[src/rtl/reg_file32.sv]
// MIPS general-purpose register file: 32 x 32-bit, two combinational read ports, one write port.
// Each read port is 32 bit-slices of mux32 followed by an optional write-bypass select.

module mux32 (
    input  logic [31:0] d_i,
    input  logic [4:0]  sel_i,
    output logic        y_o
);

    assign y_o = d_i[sel_i];

endmodule

module reg_file32 #(
    parameter int WIDTH  = 32,
    parameter int BYPASS = 1
) (
    input  logic             clk,
    input  logic             rst,
    input  logic             we,
    input  logic [4:0]       wa,
    input  logic [WIDTH-1:0] wd,
    input  logic [4:0]       ra1,
    input  logic [4:0]       ra2,
    output logic [WIDTH-1:0] rd1,
    output logic [WIDTH-1:0] rd2
);

    localparam logic BYP_EN = (BYPASS != 0);

    logic [WIDTH-1:0] regs_q [32];
    logic [31:0]      col_s  [WIDTH];
    logic [WIDTH-1:0] mux1_s;
    logic [WIDTH-1:0] mux2_s;
    logic             byp1_s;
    logic             byp2_s;

    // Register array: async clear, address 0 is never written so it reads 0 forever
    always_ff @(posedge clk or negedge rst) begin
        if (!rst) begin
            for (int i = 0; i < 32; i++) begin
                regs_q[i] <= {WIDTH{1'b0}};
            end
        end else if (we && (wa != 5'd0)) begin
            regs_q[wa] <= wd;
        end
    end

    // Transpose the array so each bit slice sees bit i of every register
    always_comb begin
        for (int b = 0; b < WIDTH; b++) begin
            for (int r = 0; r < 32; r++) begin
                col_s[b][r] = regs_q[r][b];
            end
        end
    end

    genvar g;
    generate
        for (g = 0; g < WIDTH; g++) begin : g_slice
            mux32 u_mux_p1 (.d_i(col_s[g]), .sel_i(ra1), .y_o(mux1_s[g]));
            mux32 u_mux_p2 (.d_i(col_s[g]), .sel_i(ra2), .y_o(mux2_s[g]));
        end
    endgenerate

    assign byp1_s = BYP_EN && we && (wa != 5'd0) && (wa == ra1);
    assign byp2_s = BYP_EN && we && (wa != 5'd0) && (wa == ra2);

    // Post-mux 2:1 bypass select; outputs forced to 0 while reset is held
    always_comb begin
        rd1 = {WIDTH{1'b0}};
        rd2 = {WIDTH{1'b0}};
        if (!rst) begin
            rd1 = {WIDTH{1'b0}};
            rd2 = {WIDTH{1'b0}};
        end else begin
            rd1 = byp1_s ? wd : mux1_s;
            rd2 = byp2_s ? wd : mux2_s;
        end
    end

endmodule
[config.mk]
export PLATFORM = ihp-sg13g2
export DESIGN_NAME = reg_file32
export DESIGN_NICKNAME = d
export VERILOG_FILES = /design/src/rtl/reg_file32.sv
export SDC_FILE = /design/constraint.sdc
export NUM_CORES = 2
export LEC_CHECK = 0
export BUFFER_PORTS_ARGS = -buffer_cell sg13g2_buf_2
export CORE_MARGIN = 20
export CORE_UTILIZATION = 56
export DETAILED_ROUTE_END_ITERATION = 10
export PLACE_DENSITY = 0.76
export SLEW_MARGIN = 0
export SYNTH_ARGS = -nofsm -noshare
export SYNTH_HDL_FRONTEND = slang
export SYNTH_HIERARCHICAL = 1
export SYNTH_SLANG_ARGS = --single-unit
[constraint.sdc]
create_clock -name clk -period 1.1 [get_ports clk]
set_input_delay 0.11 -clock clk [delete_from_list [all_inputs] [get_ports clk]]
set_output_delay 0.11 -clock clk [all_outputs]
set_load 0.02 [all_outputs]
After elaboration in Yosys (flattened, before gate mapping)
Cells that the tools add are included.
{"block": "classes", "n_lt_le_gt_ge": 4, "eq_ne": 2, "mux": 135, "bitwise": 1, "reduce_logical": 5}
{"operator": "$bwmux 1024", "count": 1}
{"operator": "$bmux 1 s5", "count": 64}
{"operator": "$demux 32 s5", "count": 1}
{"operator": "$mux 32", "count": 5}
{"operator": "$mux 1", "count": 64}
{"operator": "$lt 5x6->1 const B", "count": 2}
{"operator": "$eq 5x5->1", "count": 2}
{"operator": "$ge 6x6->1 const B", "count": 1}
{"operator": "$lt 6x1->1 const B", "count": 1}
{"operator": "$not 5->6", "count": 1}
{"operator": "$reduce_bool 5->1", "count": 1}
{"operator": "$logic_and 1x1->1", "count": 4}
{"block": "totals", "reg_bits": 1024, "inputBits": 50, "out_inout_bits": 64, "wordCells": 179}

Logic depth before layout (Yosys ltp)
{"block": "logic_depth", "word_depth": 6, "ltp_mapped": 8, "mapped_depth_nobuf": 6}

By module
The synthesis kept the hierarchy.
{"mod": "reg_file32", "instances": 1, "cells_each": 2497, "area_each_um2": 73778.9, "seq_area_each_um2": 48596.9}
{"mod": "mux32", "instances": 64, "cells_each": 47, "area_each_um2": 656.8, "seq_area_each_um2": 0.0}

Worst setup path before layout
No wires, ideal clock.
{"block": "synth_timing", "path_kind": "input port to output port", "start": "input wa[2]", "end": "output rd2[0]", "arrival_time_ns": 0.986, "required_time_ns": 0.990, "slack_ns": 0.004, "stages": 8, "path_cell_list": "buf_8 -> or2_1 -> buf_4 -> nor4_2 -> or4_1 -> buf_8 -> buf_16 -> mux2_1"}
{"block": "synth_between", "elab_chain_len": 5}
{"item": "from (decl)", "line": "21", "text": "input logic [4:0] wa,"}
{"item": "$reduce_bool 5->1", "line": "67", "text": "assign byp2_s = BYP_EN && we && (wa != 5'd0) && (wa == ra2);"}
{"item": "$logic_and 1x1->1", "line": "67"}
{"item": "$logic_and 1x1->1 *", "line": "67"}
{"item": "$mux 32 *", "line": "78", "text": "rd2 = byp2_s ? wd : mux2_s;"}
{"item": "$mux 32 *", "line": "73", "text": "if (!rst) begin"}
{"item": "to (decl)", "line": "26", "text": "output logic [WIDTH-1:0] rd2"}
Every way passes the cells marked *; elsewhere a longest branch is shown, timed or not.

Final worst setup path
{"block": "layout_timing", "start": "register regs_q, in the netlist col_s[1009]", "end": "output rd2[0]"}
{"block": "layout_between", "elab_chain_len": 4}
{"item": "from (decl)", "line": "31", "text": "logic [WIDTH-1:0] regs_q [32];"}
{"item": "from (signal, indexed assignment)", "line": "42", "text": "regs_q[i] <= {WIDTH{1'b0}};"}
{"item": "from (signal, indexed assignment)", "line": "45", "text": "regs_q[wa] <= wd;"}
{"item": "$bmux 1 s5", "line": "10", "text": "assign y_o = d_i[sel_i];"}
{"item": "$mux 1 (not written as such)", "line": "10"}
{"item": "named net mux2_s[0]", "line": "34", "text": "logic [WIDTH-1:0] mux2_s;"}
{"item": "$mux 32", "line": "78"}
{"item": "$mux 32", "line": "73"}
The timed path passes the listed nets, and every way through them passes these cells. The select of a mux whose other input is x is not followed.

==> key figures <==
Outcome
  • Status: finished, violations left
  • Failing checks: fanout limit, setup timing

Cells and area
  • Commonest cells after routing, fill and taps aside: mux2_1, dfrbpq_1, mux2_2
  • Share of layout cells above drive strength 1: 29.7%
  • Layout Nets: 7,065
  • Fillers: roughly 8,700
  • Final core utilization: roughly two thirds
  • Synth-to-Final Area Change: 18.9%
  • Antenna cells: 0
  • Most common cell after layout, fill and taps aside: mux2_1
  • Max FFs per register: 992
  • Post-Layout Inst Area: 0.138 mm²

Route
  • TritonRoute pass-1 iters: 7
  • Routed len/inst: 38.4 µm
  • DR vias/cell: 6.97
  • Starting DRT DRC Count: 3,575
  • Routed Wire Length: 270,000 µm
  • Residual DRC: 0
  • DRT antenna net count: 0
  • Total number of vias: 48,900

Power and ir drop
  • Total power: 116 mW
  • Part of the power in registers: 53.3%
  • Clock network power share: 30.2%
  • Worst VDD drop: 18,200 µV
  • Pleak: 5580 nW
  • Combinational Power Share: 16.5%
  • Power per standard cell area: 845 mW/mm²
  • Sw frac: slightly below 20%
  • Sw power: around 23 mW
  • Internal power: 93.7 mW

Critical path
  • Crit path max fanout: 3
  • Kind of critical path: reg -> out
  • WP data required: 0.99 ns
  • Crit start category: register
  • CP max stage delay: 0.31 ns
  • CP Buf/Inv Count: 1
  • Cell Chain, Critical Path: mux2_2, o21ai_1, nor4_1, or4_1, and2_1, mux2_1, buf_8
  • CP max stage cell: or4_1
  • Critical path arrival: between 1.5 and 2 ns
  • Crit. End Element: output port
  • CP top delay family: simple AND/OR/NAND/NOR gates

Min path
  • Hold/Removal Path Class: in -> async

Clock tree
  • CTS sink cnt: 992
  • CTS H-tree depth: 5
  • Clock transition at the registers of the reported paths: 0.03 ns
  • Clk Latency, worst-skew pair: ~0.4 ns
  • Clock tree buffer depth: 4
  • CTS tree: done
  • Clk root buf: buf_16
  • CTS buffer count: 173

Logic synthesis
  • Mapped Cells: approximately 5,500
  • Netlist cell types: 30
  • Number of synthesized register bits: 992
  • Netlist Area Pre-Place: 0.116 mm²
  • Sequential element share of the synthesized area: 42.0%
  • Synth warn: 67
  • Synth Area per Inst: 21.0 µm²

Die
  • Die X-Extent: just under 500 µm
  • Die area: 0.245 mm²
  • Initial core utilization: 56.6%
  • Die height: about 490 µm
  • IO Count: between 100 and 150
  • Rows: 119
  • Core Area: 0.204 mm²
  • Well-tap cell count: 0

Timing
  • Min Tclk post-route: about 1.7 ns
  • Least-Margin Pin Slew: approximately 0.3 ns
  • Slew headroom: 87.7%
  • RSZ-0062 raised after global routing: yes
  • Worst clock skew: 0 ns
  • Final setup fails: 90
  • Max-fanout violation count: 1
  • Final period util: 153%
  • Setup ws final: -0.580 ns
  • Fin Setup TNS: -31.54 ns
  • Fmax: about 600 MHz
  • Final hold violation count: 0
  • Slew Viols, Final: 0

Placement
  • Number of I/O port buffers: 113
  • Placed Area: between 0.1 and 0.15 mm²
  • Final HPWL DP: between 200,000 and 250,000 µm
  • Setup WS pre-CTS: -0.935 ns
  • Final Wtd Congestion: about 0.53

Run
  • MaxCap Viol Count: 0

Global route
  • Global-route wire length before repair: 394,000 µm
  • Grt ovf: 0
  • Gr usage total: 13.9%
  • Largest net degree at the start of global routing: 17
  • Antenna violations before repair: 0
  • Vias in the first global route: approximately 49,000
[cell type report]
cell class / count / area (µm²) / area share [%]
Clock buffer: 177 / 8030 / 5.83
Multi-Input combinational cell: 4098 / 57200 / 41.5
Sequential cell: 992 / 48800 / 35.5
Tie cell: 64 / 464 / 0.337
Timing Repair Buffer: 1686 / 23200 / 16.8
[metrics by stage]
stage	instances	hold slack (ns)
floorplan	5568	0.207
global placement	6784	0.318
detailed placement	6793	0.322
CTS	7011	0.00973
global route	7017	0.00650
finish	7017	0.0639
[metal layers]
layer	vias to the layer above	track usage [%]	wire length, µm
Metal5	-	0	315
Metal4	52	0.728	15600
Metal3	2096	22.4	120000
Metal2	23500	33.5	134000
Metal1	23300	-	-
[path summary, 6_finish.rpt]
check	endpoint	cells after the start	from	slack, ns
max	rd2[0]	7	col_s[1009]	-0.58
min	col_s[715]	2	rst	0.06
max reg2reg	col_s[472]	4	col_s[472]	0.48
min reg2reg	col_s[540]	1	col_s[540]	0.33
max in group asynchronous	col_s[265]	6	rst	0.28
min in group clk	col_s[686]	3	wd[10]	0.29
[power by group through the flow]
stage / combinational [mW] / clock (mW) / sequential (mW)
after floorplan: 13.4 / 0 / 60.5
after global placement: 17.9 / 0 / 61.6
after detailed placement: 18.4 / 0 / 61.9
after CTS: 18.9 / 34.9 / 61.8
after global routing: 20.5 / 36.3 / 62.5
final: 19.2 / 35.1 / 62.0
[cell families (layout without fill, tap and decap cells)]
kind of cell | count (synthesis) | count (layout) | synth area share (%)
muxes | 2080 | 2080 | 33.9
and+or+nand+nor | 1752 | 1752 | 13.2
DFF | 992 | 992 | 42.0
buffers and inverters | 414 | 1863 | 8.85
AOI/OAI and AO/OA | 256 | 256 | 2.01
xor gates and xnor gates | 10 | 10 | 0.125
other | 1 | 64 | 0.00627
[timing repair]
action                     4_1_cts  5_1_grt
setup endpoints to repair       64       64
resized for setup              158       90
pin swaps                      116       97
hold endpoints to repair       191        0
cloned                           0        0
hold buffers                    32        0
setup buffers                   12        6
[cell usage after synthesis]
cell type / n / area, µm²
nand2b_2: 1 / 14.5
and3_1: 2 / 25.4
o21ai_1: 256 / 2320
tielo: 1 / 7.26
nand4_1: 3 / 32.7
nand3_1: 3 / 27.2
mux2_1: 1248 / 22600
nor4_1: 257 / 2800
xnor2_1: 6 / 87.1
mux2_2: 832 / 16600
nand2b_1: 130 / 1180
buf_16: 142 / 6440
or2_2: 64 / 697
and2_1: 163 / 1480
nand2_1: 75 / 544
or2_1: 1 / 9.07
nor2b_1: 129 / 1170
buf_4: 27 / 392
dfrbpq_1: 992 / 48600
xor2_1: 4 / 58.1
nor4_2: 2 / 43.5
nor2_1: 842 / 6110
nor2b_2: 4 / 50.8
buf_1: 137 / 994
nor3_2: 1 / 16.3
nor2_2: 8 / 87.1
buf_8: 99 / 2340
nand2_2: 2 / 21.8
buf_2: 9 / 81.6
or4_1: 65 / 943
Note: power is estimated with default switching activity, not from simulation.
